<file path="config.mk">
export PLATFORM = ihp-sg13g2
export DESIGN_NAME = riscv_multicycle_ctrl
export DESIGN_NICKNAME = d
export VERILOG_FILES = /design/src/rtl/riscv_ctrl_pkg.sv /design/src/rtl/riscv_ctrl_decode.sv /design/src/rtl/riscv_multicycle_ctrl.sv
export SDC_FILE = /design/constraint.sdc
export NUM_CORES = 1
export LEC_CHECK = 0
export BUFFER_PORTS_ARGS = -buffer_cell sg13g2_buf_2
export CAP_MARGIN = 25
export CORE_AREA = 18 18 81 84
export CTS_BUF_LIST = sg13g2_buf_4
export CTS_CLUSTER_SIZE = 4
export DETAILED_ROUTE_END_ITERATION = 16
export DIE_AREA = 0 0 99 102
export GPL_ROUTABILITY_DRIVEN = 0
export MAX_ROUTING_LAYER = Metal4
export SLEW_MARGIN = 10
export SYNTH_ARGS = -nofsm -noshare
export SYNTH_HDL_FRONTEND = slang
export SYNTH_HIERARCHICAL = 1
export SYNTH_SLANG_ARGS = --single-unit
</file>
<file path="constraint.sdc">
create_clock -name clk -period 2.5 [get_ports clk]
set_input_delay 0.375 -clock clk [delete_from_list [all_inputs] [get_ports clk]]
set_output_delay 0.375 -clock clk [all_outputs]
set_load 0.005 [all_outputs]
</file>
<file path="src/rtl/riscv_ctrl_pkg.sv">
// Shared definitions for the multi-cycle RISC-V control FSM:
// state encoding, opcodes, datapath select encodings and the decode bundle.
package riscv_ctrl_pkg;

  typedef enum logic [2:0] {
    ST_BOOT,
    ST_FETCH,
    ST_DECODE,
    ST_EXEC,
    ST_MEM,
    ST_WB,
    ST_TRAP
  } state_e;

  // Supported RV32I major opcodes (FENCE and SYSTEM are deliberately absent).
  localparam logic [6:0] OP_R      = 7'b0110011;
  localparam logic [6:0] OP_IMM    = 7'b0010011;
  localparam logic [6:0] OP_LOAD   = 7'b0000011;
  localparam logic [6:0] OP_STORE  = 7'b0100011;
  localparam logic [6:0] OP_BRANCH = 7'b1100011;
  localparam logic [6:0] OP_JAL    = 7'b1101111;
  localparam logic [6:0] OP_JALR   = 7'b1100111;
  localparam logic [6:0] OP_LUI    = 7'b0110111;
  localparam logic [6:0] OP_AUIPC  = 7'b0010111;

  localparam logic [3:0] ALU_ADD   = 4'd0;
  localparam logic [3:0] ALU_SUB   = 4'd1;
  localparam logic [3:0] ALU_SLL   = 4'd2;
  localparam logic [3:0] ALU_SLT   = 4'd3;
  localparam logic [3:0] ALU_SLTU  = 4'd4;
  localparam logic [3:0] ALU_XOR   = 4'd5;
  localparam logic [3:0] ALU_SRL   = 4'd6;
  localparam logic [3:0] ALU_SRA   = 4'd7;
  localparam logic [3:0] ALU_OR    = 4'd8;
  localparam logic [3:0] ALU_AND   = 4'd9;
  localparam logic [3:0] ALU_PASSB = 4'd10;

  localparam logic [2:0] IMM_I = 3'd0;
  localparam logic [2:0] IMM_S = 3'd1;
  localparam logic [2:0] IMM_B = 3'd2;
  localparam logic [2:0] IMM_U = 3'd3;
  localparam logic [2:0] IMM_J = 3'd4;

  localparam logic [1:0] WB_DMEM = 2'd0;
  localparam logic [1:0] WB_ALU  = 2'd1;
  localparam logic [1:0] WB_PC4  = 2'd2;

  localparam logic PC_PLUS4 = 1'b0;
  localparam logic PC_ALU   = 1'b1;
  localparam logic A_RS1    = 1'b0;
  localparam logic A_PC     = 1'b1;
  localparam logic B_RS2    = 1'b0;
  localparam logic B_IMM    = 1'b1;

  // Decoded view of the current instruction, before state gating.
  typedef struct packed {
    logic       asel;
    logic       bsel;
    logic [2:0] imm_sel;
    logic [3:0] alu_sel;
    logic       brun;
    logic [1:0] wbsel;
    logic       is_load;
    logic       is_store;
    logic       is_branch;
    logic       is_jump;
    logic       taken;
    logic       illegal;
  } dec_t;

  // funct3 -> ALU op; alt selects SUB (funct3=000) or SRA (funct3=101).
  function automatic logic [3:0] alu_from_funct3(input logic [2:0] funct3,
                                                 input logic       alt);
    logic [3:0] op;
    case (funct3)
      3'b000:  op = alt ? ALU_SUB : ALU_ADD;
      3'b001:  op = ALU_SLL;
      3'b010:  op = ALU_SLT;
      3'b011:  op = ALU_SLTU;
      3'b100:  op = ALU_XOR;
      3'b101:  op = alt ? ALU_SRA : ALU_SRL;
      3'b110:  op = ALU_OR;
      default: op = ALU_AND;
    endcase
    return op;
  endfunction

endpackage

</file>
<file path="src/rtl/riscv_ctrl_decode.sv">
// Purely combinational instruction decode: maps opcode/funct fields and the
// branch comparator flags to datapath selects and instruction-class flags.
module riscv_ctrl_decode
  import riscv_ctrl_pkg::*;
(
  input  logic [6:0] opcode,
  input  logic [2:0] funct3,
  input  logic       funct7_5,
  input  logic       br_eq,
  input  logic       br_lt,
  output dec_t       dec
);

  logic cond;

  // Branch condition selected by funct3; undefined encodings never take.
  always_comb begin
    cond = 1'b0;
    case (funct3)
      3'b000:  cond = br_eq;
      3'b001:  cond = ~br_eq;
      3'b100:  cond = br_lt;
      3'b101:  cond = ~br_lt;
      3'b110:  cond = br_lt;
      3'b111:  cond = ~br_lt;
      default: cond = 1'b0;
    endcase
  end

  // Opcode decode into select fields and class flags.
  always_comb begin
    // NOTE: every field gets a default before the case so no path can infer a latch.
    dec         = '0;
    dec.asel    = A_RS1;
    dec.bsel    = B_RS2;
    dec.imm_sel = IMM_I;
    dec.alu_sel = ALU_ADD;
    dec.wbsel   = WB_ALU;
    case (opcode)
      OP_R: begin
        dec.alu_sel = alu_from_funct3(funct3, funct7_5);
      end
      OP_IMM: begin
        dec.bsel    = B_IMM;
        // Only SRAI uses inst[30]; for ADDI it is immediate bits, not SUB.
        dec.alu_sel = alu_from_funct3(funct3, funct7_5 && (funct3 == 3'b101));
      end
      OP_LOAD: begin
        dec.bsel    = B_IMM;
        dec.wbsel   = WB_DMEM;
        dec.is_load = 1'b1;
      end
      OP_STORE: begin
        dec.bsel     = B_IMM;
        dec.imm_sel  = IMM_S;
        dec.is_store = 1'b1;
      end
      OP_BRANCH: begin
        dec.asel      = A_PC;
        dec.bsel      = B_IMM;
        dec.imm_sel   = IMM_B;
        dec.brun      = funct3[1];
        dec.is_branch = 1'b1;
        dec.taken     = cond;
      end
      OP_JAL: begin
        dec.asel    = A_PC;
        dec.bsel    = B_IMM;
        dec.imm_sel = IMM_J;
        dec.wbsel   = WB_PC4;
        dec.is_jump = 1'b1;
      end
      OP_JALR: begin
        dec.bsel    = B_IMM;
        dec.wbsel   = WB_PC4;
        dec.is_jump = 1'b1;
      end
      OP_LUI: begin
        dec.bsel    = B_IMM;
        dec.imm_sel = IMM_U;
        dec.alu_sel = ALU_PASSB;
      end
      OP_AUIPC: begin
        dec.asel    = A_PC;
        dec.bsel    = B_IMM;
        dec.imm_sel = IMM_U;
      end
      default: begin
        dec.illegal = 1'b1;
      end
    endcase
  end

endmodule

</file>
<file path="src/rtl/riscv_multicycle_ctrl.sv">
// Multi-cycle control FSM: sequences one instruction through
// FETCH/DECODE/EXEC/MEM/WB and gates decoded selects by state.
module riscv_multicycle_ctrl
  import riscv_ctrl_pkg::*;
#(
  parameter int DATA_WIDTH = 32
) (
  input  logic                  clk,
  input  logic                  rst,
  input  logic [DATA_WIDTH-1:0] inst,
  input  logic                  br_eq,
  input  logic                  br_lt,
  input  logic                  imem_ready,
  input  logic                  dmem_ready,
  output logic                  imem_req,
  output logic                  inst_we,
  output logic                  dmem_req,
  output logic                  mem_rw,
  output logic                  pc_we,
  output logic                  pc_sel,
  output logic                  asel,
  output logic                  bsel,
  output logic [2:0]            imm_sel,
  output logic [3:0]            alu_sel,
  output logic                  brun,
  output logic                  regwen,
  output logic [1:0]            wbsel,
  output logic                  trap
);

  state_e state_q, state_d;
  dec_t   dec;
  logic   drive_ops;

  // Instruction bits the controller never looks at (register indices, imm).
  logic unused_inst;
  assign unused_inst = ^{inst[DATA_WIDTH-1:31], inst[29:15], inst[11:7]};

  riscv_ctrl_decode u_decode (
    .opcode   (inst[6:0]),
    .funct3   (inst[14:12]),
    .funct7_5 (inst[30]),
    .br_eq    (br_eq),
    .br_lt    (br_lt),
    .dec      (dec)
  );

  // State register; reset forces BOOT immediately.
  always_ff @(posedge clk or posedge rst) begin
    // NOTE: state flops use non-blocking assignment so all flops update together.
    if (rst) state_q <= ST_BOOT;
    else     state_q <= state_d;
  end

  // Operand selects stay valid from EXEC through WB so the ALU result is stable.
  assign drive_ops = (state_q == ST_EXEC) || (state_q == ST_MEM) || (state_q == ST_WB);

  // Next-state and output logic.
  always_comb begin
    state_d  = state_q;
    imem_req = 1'b0;
    inst_we  = 1'b0;
    dmem_req = 1'b0;
    mem_rw   = 1'b0;
    pc_we    = 1'b0;
    pc_sel   = PC_PLUS4;
    asel     = A_RS1;
    bsel     = B_RS2;
    imm_sel  = IMM_I;
    alu_sel  = ALU_ADD;
    brun     = 1'b0;
    regwen   = 1'b0;
    wbsel    = WB_DMEM;
    trap     = 1'b0;

    if (drive_ops) begin
      asel    = dec.asel;
      bsel    = dec.bsel;
      imm_sel = dec.imm_sel;
      alu_sel = dec.alu_sel;
      brun    = dec.brun;
      wbsel   = dec.wbsel;
    end

    case (state_q)
      ST_BOOT: state_d = ST_FETCH;
      ST_FETCH: begin
        imem_req = 1'b1;
        if (imem_ready) begin
          inst_we = 1'b1;
          state_d = ST_DECODE;
        end
      end
      ST_DECODE: state_d = dec.illegal ? ST_TRAP : ST_EXEC;
      ST_EXEC:   state_d = (dec.is_load || dec.is_store) ? ST_MEM : ST_WB;
      ST_MEM: begin
        dmem_req = 1'b1;
        mem_rw   = dec.is_store;
        if (dmem_ready) begin
          if (dec.is_store) begin
            // A store retires here; it has no writeback cycle.
            pc_we   = 1'b1;
            pc_sel  = PC_PLUS4;
            state_d = ST_FETCH;
          end else begin
            state_d = ST_WB;
          end
        end
      end
      ST_WB: begin
        pc_we   = 1'b1;
        regwen  = ~dec.is_branch;
        pc_sel  = (dec.is_jump || (dec.is_branch && dec.taken)) ? PC_ALU : PC_PLUS4;
        state_d = ST_FETCH;
      end
      ST_TRAP: trap = 1'b1;
      default: state_d = ST_BOOT;
    endcase
  end

endmodule

</file>
==> results of run 1 <==
stage by stage:
step	util, %	total power [uW]	hold WS [ns]	cells
floorplan	-	217	0.337	108
global placement	35.8	291	0.375	143
detailed placement	35.8	295	0.384	143
CTS	37.0	356	0.389	147
global route	37.0	385	0.422	147
finish	37.0	351	0.388	147
logic make-up after synthesis:
family,count (synthesis)
muxes,3
buffers and inverters,15
and+or+nand+nor,62
AOI/OAI and AO/OA,25
DFF,3
power breakdown:
part / internal (uW) / switching (uW)
logic: 79.4 / 93.5
registers: 94.3 / 24.1
clock network: 44.6 / 14.6
critical path: cells and delay by family:
kind / cells / cell delay [ns]
and+or+nand+nor: 3 / 0.48
AOI/OAI and AO/OA: 2 / 0.23
buffers and inverters: 2 / 0.18
metal layers:
| layer | up-vias | global-route usage [%] | share of wire (%) |
|---|---|---|---|
| Metal2 | 370 | 11.4 | 52 |
| Metal4 | 0 | 0 | 1.4 |
| Metal3 | 20 | 6.69 | 47 |
| Metal1 | 453 | - | - |
| Metal5 | - | - | 0 |
synthesized netlist by cell type, drive strengths merged:
| cell | instances |
|---|---|
| and2 | 19 |
| a221oi | 4 |
| nand2b | 5 |
| nand2 | 7 |
| dfrbpq | 3 |
| nor2 | 12 |
| nor2b | 3 |
| a22oi | 3 |
| nand4 | 2 |
| mux2 | 3 |
| nand3 | 4 |
| o21ai | 8 |
| or3 | 2 |
| and4 | 1 |
| and3 | 1 |
| a21o | 2 |
| nor4 | 2 |
| nor3 | 4 |
| buf | 3 |
| inv | 12 |
| a21oi | 8 |
final timing paths:
kind                            depth (start not counted)  slack (ns)        from          to
worst min register to register                          1        0.39  state_q[2]  state_q[0]
min in group asynchronous                               2        0.47         rst  state_q[2]
worst max-delay path                                    7        0.85     inst[5]      pc_sel
worst max register to register                          3        1.76  state_q[2]  state_q[2]
max in group asynchronous                               2        2.01         rst  state_q[1]
worst min-delay path                                    1        0.39  state_q[2]  state_q[0]
area by class of cell:
type | count | area [sq um]
clock buffer | 3 | 43.5
inverter | 12 | 65.3
fill | 301 | 2530
clock inverter | 1 | 5.44
timing repair buffer | 38 | 341
sequential | 3 | 147
multi-input combinational | 90 | 882
==> qor.txt, run 1 <==
Status: finished clean
RSZ-0062 raised after global routing: false
Fin. Hold Viols: 0
Minimum clock period: 1.65 ns
Most common cell after layout, fill and taps aside: buf_2
Iteration-0 DRC Markers: 81
Crit-path cells: buf_2 -> nor2b_2 -> nand4_1 -> a221oi_1 -> a21oi_1 -> nor2_1 -> buf_2
Die Area: 10,100 sq um
WL per Instance: 21.6 um
Wire length on Metal3: 1490 um
Slew headroom: 88.3%
Library cells used by synthesis: 27
Yosys top cell by area: and2_1
Grt ovf: 0
Die Width: 99 um
TritonCTS clock tree: done
Vias per cell: 5.73
Slowest CP cell: nand4_1
Initial antenna violation count: 0
Worst-path fanout max: 8
FF+latch count, synth: 3
Biggest regs: state_q: 3 flops
Worst-Margin Slew: 0.293 ns
Core footprint: 4010 sq um
VDD IR max: 1360 uV
Mux cell area share after synthesis: 5.00%
Worst min path class: reg -> reg
Post-Route WL: 3170 um
Post-CTS setup buffer count: 0
DR DRC count: 0
CP max stage delay: 0.22 ns
Post-DP Area: 1440 sq um
Drt pass-1 iters: 4
Yosys warning count: 4
Final WS setup: 0.853 ns
Initial Utilization: 28.1%
WL Metal2: 1640 um
Fraction of layout cells with a size suffix above 1: 29.3%
CTS sink count: 3
Combinational family with the most area after synthesis: simple AND/OR/NAND/NOR gates
Row count: 17
Final Cell Area: 1480 sq um
Fin nets: 186
CTS root buffer: buf_4
WP data arrival: 1.27 ns
Area contributors post-synth: and2_1 15%, dfrbpq_1 13%, nor2_1 7.1%
Fmax: 607 MHz
Boundary Pins: 58
Max H-tree Level: 1
Cell count after synthesis: 108
Max Cap Violations: 0
DIE HEIGHT: 102 um
Cell area after synthesis: 1120 sq um
Critical Setup Path Class: in -> out
Number of global-route vias before repair: 837
Sequential area share after synthesis: 13.1%
Tcrit/Tclk final: 65.9%
Pins Over Slew Limit: 0
First-pass GRT wire length: 5130 um
Top-area cell type share of the netlist area: 15.3%
Antenna Cells: 0
Worst Skew: 0.000956 ns
Most frequent cells in the layout: 36 x buf_2, 19 x and2_1, 13 x inv_1
Fin Setup TNS: 0 ns
Worst Setup Start Kind: primary input
Clock transition at the registers of the reported paths: 0.03 ns
Most Frequent Cell on Critical Path: buf_2
Largest register FFs: 3
Post-route ant nets: 0
CTS buffer count: 3
Hold Buf Count CTS: 0
Compound-Gate Fraction of Synth Area: 23.2%
Worst skew pair latency: 0.15 ns
Routed wl Metal4: 44 um
Post-synthesis simple-gate area fraction: 50.2%
Xor and xnor area share after synthesis: 0%
GRT Total Usage: 6.09%
Port-buffer cells: 36
Leakage: 0.160 uW
Largest net degree at the start of global routing: 9
Setup violators final: 0
Dpl hpwl: 2650 um
Synth Area per Inst: 10.4 sq um
Dpl ws: 0.850 ns
Crit. End Element: output pin
PD cells: 236 nW/um^2
PostCTS Resize Cnt: 0
Vias: 843
Syn_nets: 146
Tapcell count: 0
Area grow syn2layout: 31.9%
Biggest register: state_q
Required time of the critical path: 2.12 ns
Clk buf depth: 2
Max-fanout violation count: 0
(Power assumes the default switching activity.)
==> run 2: changes to the inputs <==
--- a/config.mk
+++ b/config.mk
@@ -5,6 +5,7 @@
 export SDC_FILE = /design/constraint.sdc
 export NUM_CORES = 1
 export LEC_CHECK = 0
+export ABC_AREA = 1
 export BUFFER_PORTS_ARGS = -buffer_cell sg13g2_buf_2
 export CAP_MARGIN = 25
 export CORE_AREA = 18 18 81 84
==> constraint.sdc (replaced) <==
create_clock -name clk -period 1.35 [get_ports clk]
set_input_delay 0.2025 -clock clk [delete_from_list [all_inputs] [get_ports clk]]
set_output_delay 0.2025 -clock clk [all_outputs]
set_load 0.005 [all_outputs]
==> run 2 against run 1 <==
Net effect:
- global-route usage shrank 0.36 points
- die area is the same
- combinational power grew 110%
==> qor.txt, run 2 <==
Status: finished clean
Setup violators final: 0
Initial antenna violation count: 0
PostCTS Resize Cnt: 0
Cell area after synthesis: 1170 sq um
Biggest register: state_q
Top-area cell type share of the netlist area: 12.6%
FF-to-FF Start: state_q[0]
FF+latch count, synth: 3
Most common cell after layout, fill and taps aside: buf_2
Slowest CP cell: nor3_2
Switching portion of total power: 40.8%
CP max stage delay: 0.14 ns
First-pass GRT wire length: 4760 um
Worst setup startpoint: inst[3]
Largest net degree at the start of global routing: 9
CP delay by family, top: simple AND/OR/NAND/NOR gates
Post-CTS setup buffer count: 0
Clk pwr share: 16.2%
Critical Setup Path Class: in -> out
Worst-Margin Slew: 0.226 ns
Largest register FFs: 3
Most frequent cells in the layout: 36 x buf_2, 16 x nand2_1, 15 x inv_1, 15 x nor2b_1, 14 x nor2_1
Number of global-route vias before repair: 808
Comb power frac: 51.3%
Count leader, synth: nand2_1
Tapcell count: 0
Internal: 417 uW
Die Width: 99 um
Max H-tree Level: 1
Fin. Hold Viols: 0
Crit-path cells: buf_2 -> inv_4 -> nand2_2 -> nor3_2 -> inv_2 -> nor2_2 -> nand2_2 -> o21ai_1 -> nor2b_1 -> buf_2
Syn_nets: 157
PD cells: 453 nW/um^2
Crit. End Element: output pin
Synth Area per Inst: 9.82 sq um
Worst Skew: 0.000932 ns
Fin nets: 199
TritonCTS clock tree: done
DIE HEIGHT: 102 um
Worst min path class: in -> async
Library cells used by synthesis: 25
Max Cap Violations: 0
GRT Total Usage: 5.73%
Minimum clock period: 1.25 ns
VDD IR max: 1490 uV
Vias: 816
Clk buf depth: 2
Grt ovf: 0
Post-Route WL: 2940 um
Leakage: 0.157 uW
Area contributors post-synth: dfrbpq_1 13%, nor2b_1 12%, nand2_1 9.9%
CTS buffer count: 3
Biggest regs: state_q: 3 flops
Die Area: 10,100 sq um
Antenna Cells: 0
Cell count after synthesis: 119
Yosys warning count: 4
Ys flop type: dfrbpq_1
Fraction of layout cells with a size suffix above 1: 40.0%
Dpl ws: 0.0435 ns
Boundary Pins: 58
Final Non-Filler Cells: 160
Clock transition at the registers of the reported paths: 0.03 ns
Port-buffer cells: 36
Worst Setup Start Kind: primary input
Max-fanout violation count: 0
WHS: 0.295 ns
Area grow syn2layout: 33.1%
Number of buffers and inverters on the critical path: 4
Dpl hpwl: 2560 um
Initial Utilization: 29.1%
RSZ-0062 raised after global routing: false
WL per Instance: 18.4 um
Iteration-0 DRC Markers: 43
Post-route ant nets: 0
Vias per cell: 5.10
Placed cell count: 156
DR DRC count: 0
Post-synth top cells: 16 x nand2_1, 15 x nor2_1, 15 x nor2b_1, 14 x inv_1, 8 x a21oi_1
Register share of total power: 32.5%
Fmax: 797 MHz
WP data arrival: 1.05 ns
Tcrit/Tclk final: 92.9%
Row count: 17
Slew headroom: 91.0%
Yosys top cell by area: dfrbpq_1
Pins Over Slew Limit: 0
Final core utilization: 38.8%
Hold Buf Count CTS: 0
Sequential area share after synthesis: 12.6%
Fin Setup TNS: 0 ns
CTS root buffer: buf_4
Required time of the critical path: 1.15 ns
Final WS setup: 0.0957 ns
Drt pass-1 iters: 4
CTS sink count: 3
Worst skew pair latency: 0.15 ns
Net switching power figure: 288 uW
Worst-path fanout max: 3
Core footprint: 4010 sq um
==> run 2: cell count changes in the layout (fill, tap and decap cells not counted), sizes merged, moves of 4 or more <==
cell	change
a221oi	-4
and2	-17
inv	+10
nand2	+13
nand2b	-4
nor2	+9
nor2b	+13
==> run 2: final timing paths <==
path                              endpoint  slack [ns]  cells past startpoint
worst max-delay path            alu_sel[1]         0.1                     10
worst min-delay path            state_q[0]        0.30                      2
worst max register to register  state_q[0]        0.50                      7
worst min register to register  state_q[1]        0.42                      1
max in group asynchronous       state_q[2]        1.03                      2
min in group clk                state_q[1]        0.31                      4
==> run 2: cell type report <==
| class | instances | area, sq um |
|---|---|---|
| clock inverter | 1 | 5.44 |
| sequential | 3 | 147 |
| timing repair buffer | 39 | 348 |
| clock buffer | 3 | 43.5 |
| fill | 292 | 2450 |
| inverter | 22 | 163 |
| multi-input combinational | 92 | 847 |
==> run 2: kinds of logic (layout without fill, tap and decap cells) <==
logic type / Yosys count / count (layout) / share of synthesized area, %
AOI/OAI and AO/OA: 14 / 14 / 11.2
DFF: 3 / 3 / 12.6
buffers and inverters: 24 / 65 / 15.8
and+or+nand+nor: 77 / 77 / 59.2
xor gates and xnor gates: 1 / 1 / 1.24
==> run 2: stage by stage <==
stage,power [uW],cell area [sq um]
final,705,1550
after global routing,777,1550
after CTS,709,1540
after detailed placement,592,1500
after global placement,581,1500
after floorplan,456,1170
==> run 2: power groups by stage <==
stage / combinational, uW / sequential, uW / clock (uW)
floorplan: 239 / 217 / 0
global placement: 354 / 227 / 0
detailed placement: 363 / 229 / 0
CTS: 364 / 228 / 117
global route: 413 / 238 / 126
finish: 362 / 229 / 114
==> run 2: metal layers <==
metal / GRT usage, % / up-vias / wire [um]
Metal1: - / 453 / -
Metal2: 11.2 / 358 / 1640
Metal3: 5.95 / 5 / 1280
Metal4: 0 / 0 / 17
Metal5: - / - / 0
==> run 3: changes to the inputs <==
==> constraint.sdc (replaced) <==
create_clock -name clk -period 1.4 [get_ports clk]
set_input_delay 0.21 -clock clk [delete_from_list [all_inputs] [get_ports clk]]
set_output_delay 0.21 -clock clk [all_outputs]
set_load 0.005 [all_outputs]
==> run 3 against run 2 <==
Net effect:
- clock skew hardly changed
- global-route usage increased by 0.10 points
- cell count is 0.63% higher
- sequential share of layout area is 0.087 points lower
- core utilization grew 0.36 points
- flip-flop and latch count is the same
- combinational power shrank 2%
- first-iteration DRC count increased by 72%
- critical path depth grew 1
- final area rose by 0.93%
- largest power group unchanged
==> qor.txt, run 3 (synthesis results as in run 2) <==
RSZ-0062 raised after global routing: true
Register area: 147 sq um
Worst min path class: in -> async
Largest net degree at the start of global routing: 9
Worst-Margin Slew: 0.239 ns
Tcrit/Tclk final: 95.2%
Die Area: 10,100 sq um
Total power: 686 uW
Final core utilization: 39.1%
Max Cap Violations: 0
PD cells: 437 nW/um^2
Worst-path fanout max: 3
Worst Setup Start Kind: primary input
CTS sink count: 3
Antenna Cells: 0
Fin. Hold Viols: 0
Clock transition at the registers of the reported paths: 0.03 ns
RR Endpoint: state_q[0]
Setup violators final: 0
CTS buffer count: 3
Iteration-0 DRC Markers: 74
Dpl hpwl: 2580 um
Most common cell after layout, fill and taps aside: buf_2
Drt pass-1 iters: 4
Vias: 804
Boundary Pins: 58
Post-Route WL: 2960 um
Final Non-Filler Cells: 161
Biggest register: state_q
Slew headroom: 90.5%
FF-to-FF setup slack: 0.53 ns
VDD IR max: 2370 uV
Fraction of layout cells with a size suffix above 1: 41.0%
Number of global-route vias before repair: 801
Worst r2r path cells: 7
Wire length on Metal3: 1300 um
GRT Total Usage: 5.83%
Filler cells: 294
Leakage: 0.154 uW
FF-to-FF Start: state_q[0]
Placed cell count: 155
Status: finished clean
First-pass GRT wire length: 4820 um
Port-buffer cells: 36
Die Width: 99 um
Biggest regs: state_q: 3 flops
Grt ovf: 0
Initial Utilization: 29.1%
Multi-input gate area: 853 sq um
WL per Instance: 18.4 um
Routed wl Metal4: 49 um
Vias per cell: 4.99
Tapcell count: 0
Hold Buf Count CTS: 0
Max H-tree Level: 1
Row count: 17
Largest register FFs: 3
Core footprint: 4010 sq um
WP data arrival: 1.12 ns
Most frequent cells in the layout: 37 x buf_2, 16 x nand2_1, 15 x inv_1, 15 x nor2_1, 14 x nor2b_1
TritonCTS clock tree: done
Fin nets: 200
Critical Setup Path Class: in -> out
WHS: 0.304 ns
Required time of the critical path: 1.19 ns
WL Metal2: 1620 um
Post-route ant nets: 0
Worst Skew: 0.00121 ns
Max-fanout violation count: 0
Crit. End Element: output pin
Minimum clock period: 1.33 ns
Clk buf depth: 2
Fmax: 750 MHz
CTS root buffer: buf_4
Initial antenna violation count: 0
DR DRC count: 0
Worst skew pair latency: 0.15 ns
Pins Over Slew Limit: 0
DIE HEIGHT: 102 um
Area grow syn2layout: 34.3%
run 3: cell count changes in the layout (fill, tap and decap cells not counted), sizes merged:
| cell | change |
|---|---|
| buf | +1 |
run 3: worst max-delay path: stages:
cell,delay [ns]
buf_2,0.07
inv_4,0.03
nand2_2,0.06
nor3_2,0.15
buf_1,0.11
inv_2,0.03
nor2_2,0.08
inv_2,0.05
o21ai_1,0.09
nor2b_1,0.13
buf_2,0.10
run 3: per-stage QoR:
step	setup WS, ns	TNS, ns	area, sq um
2_1_floorplan	0.313	0	1170
3_3_place_gp	0.114	0	1490
3_5_place_dp	0.0709	0	1490
4_1_cts	0.0675	0	1540
5_1_grt	-0.0152	-0.0274	1570
6_report	0.0672	0	1570
run 3: layout make-up:
class / count / area share [%]
multi-input cells: 92 / 54.3
repair buffers: 40 / 22.8
inverters: 22 / 10.4
flip-flops and latches: 3 / 9.36
clock buffers: 3 / 2.77
clock inverters: 1 / 0.347
run 3: power by group:
group          switching (uW)  internal (uW)  total, uW
combinational             204            149        353
sequential               47.8            174        222
clock                    30.6           79.8        111
total                     283            403        686
run 3: how the worst max path moves through the flow:
stage	from	to	slack [ns]	depth (start not counted)
6_report	inst[3]	alu_sel[3]	0.07	11
5_1_grt	inst[3]	alu_sel[1]	-0.02	11
4_1_cts	inst[3]	pc_we	0.07	11
3_5_place_dp	inst[3]	pc_we	0.07	11
3_3_place_gp	inst[3]	pc_we	0.11	11
2_1_floorplan	inst[0]	pc_we	0.31	8
run 3: per-layer routing:
layer / global-route usage, % / up-vias / part of all wire [%]
Metal2: 11.0 / 337 / 55
Metal4: 0 / 0 / 1.7
Metal3: 6.32 / 12 / 44
Metal1: - / 455 / -
Metal5: - / - / 0
run 3: what timing repair did:
item,in CTS,in global routing
gates resized for setup,0,3
setup endpoints to repair,0,2
setup buffers,0,2
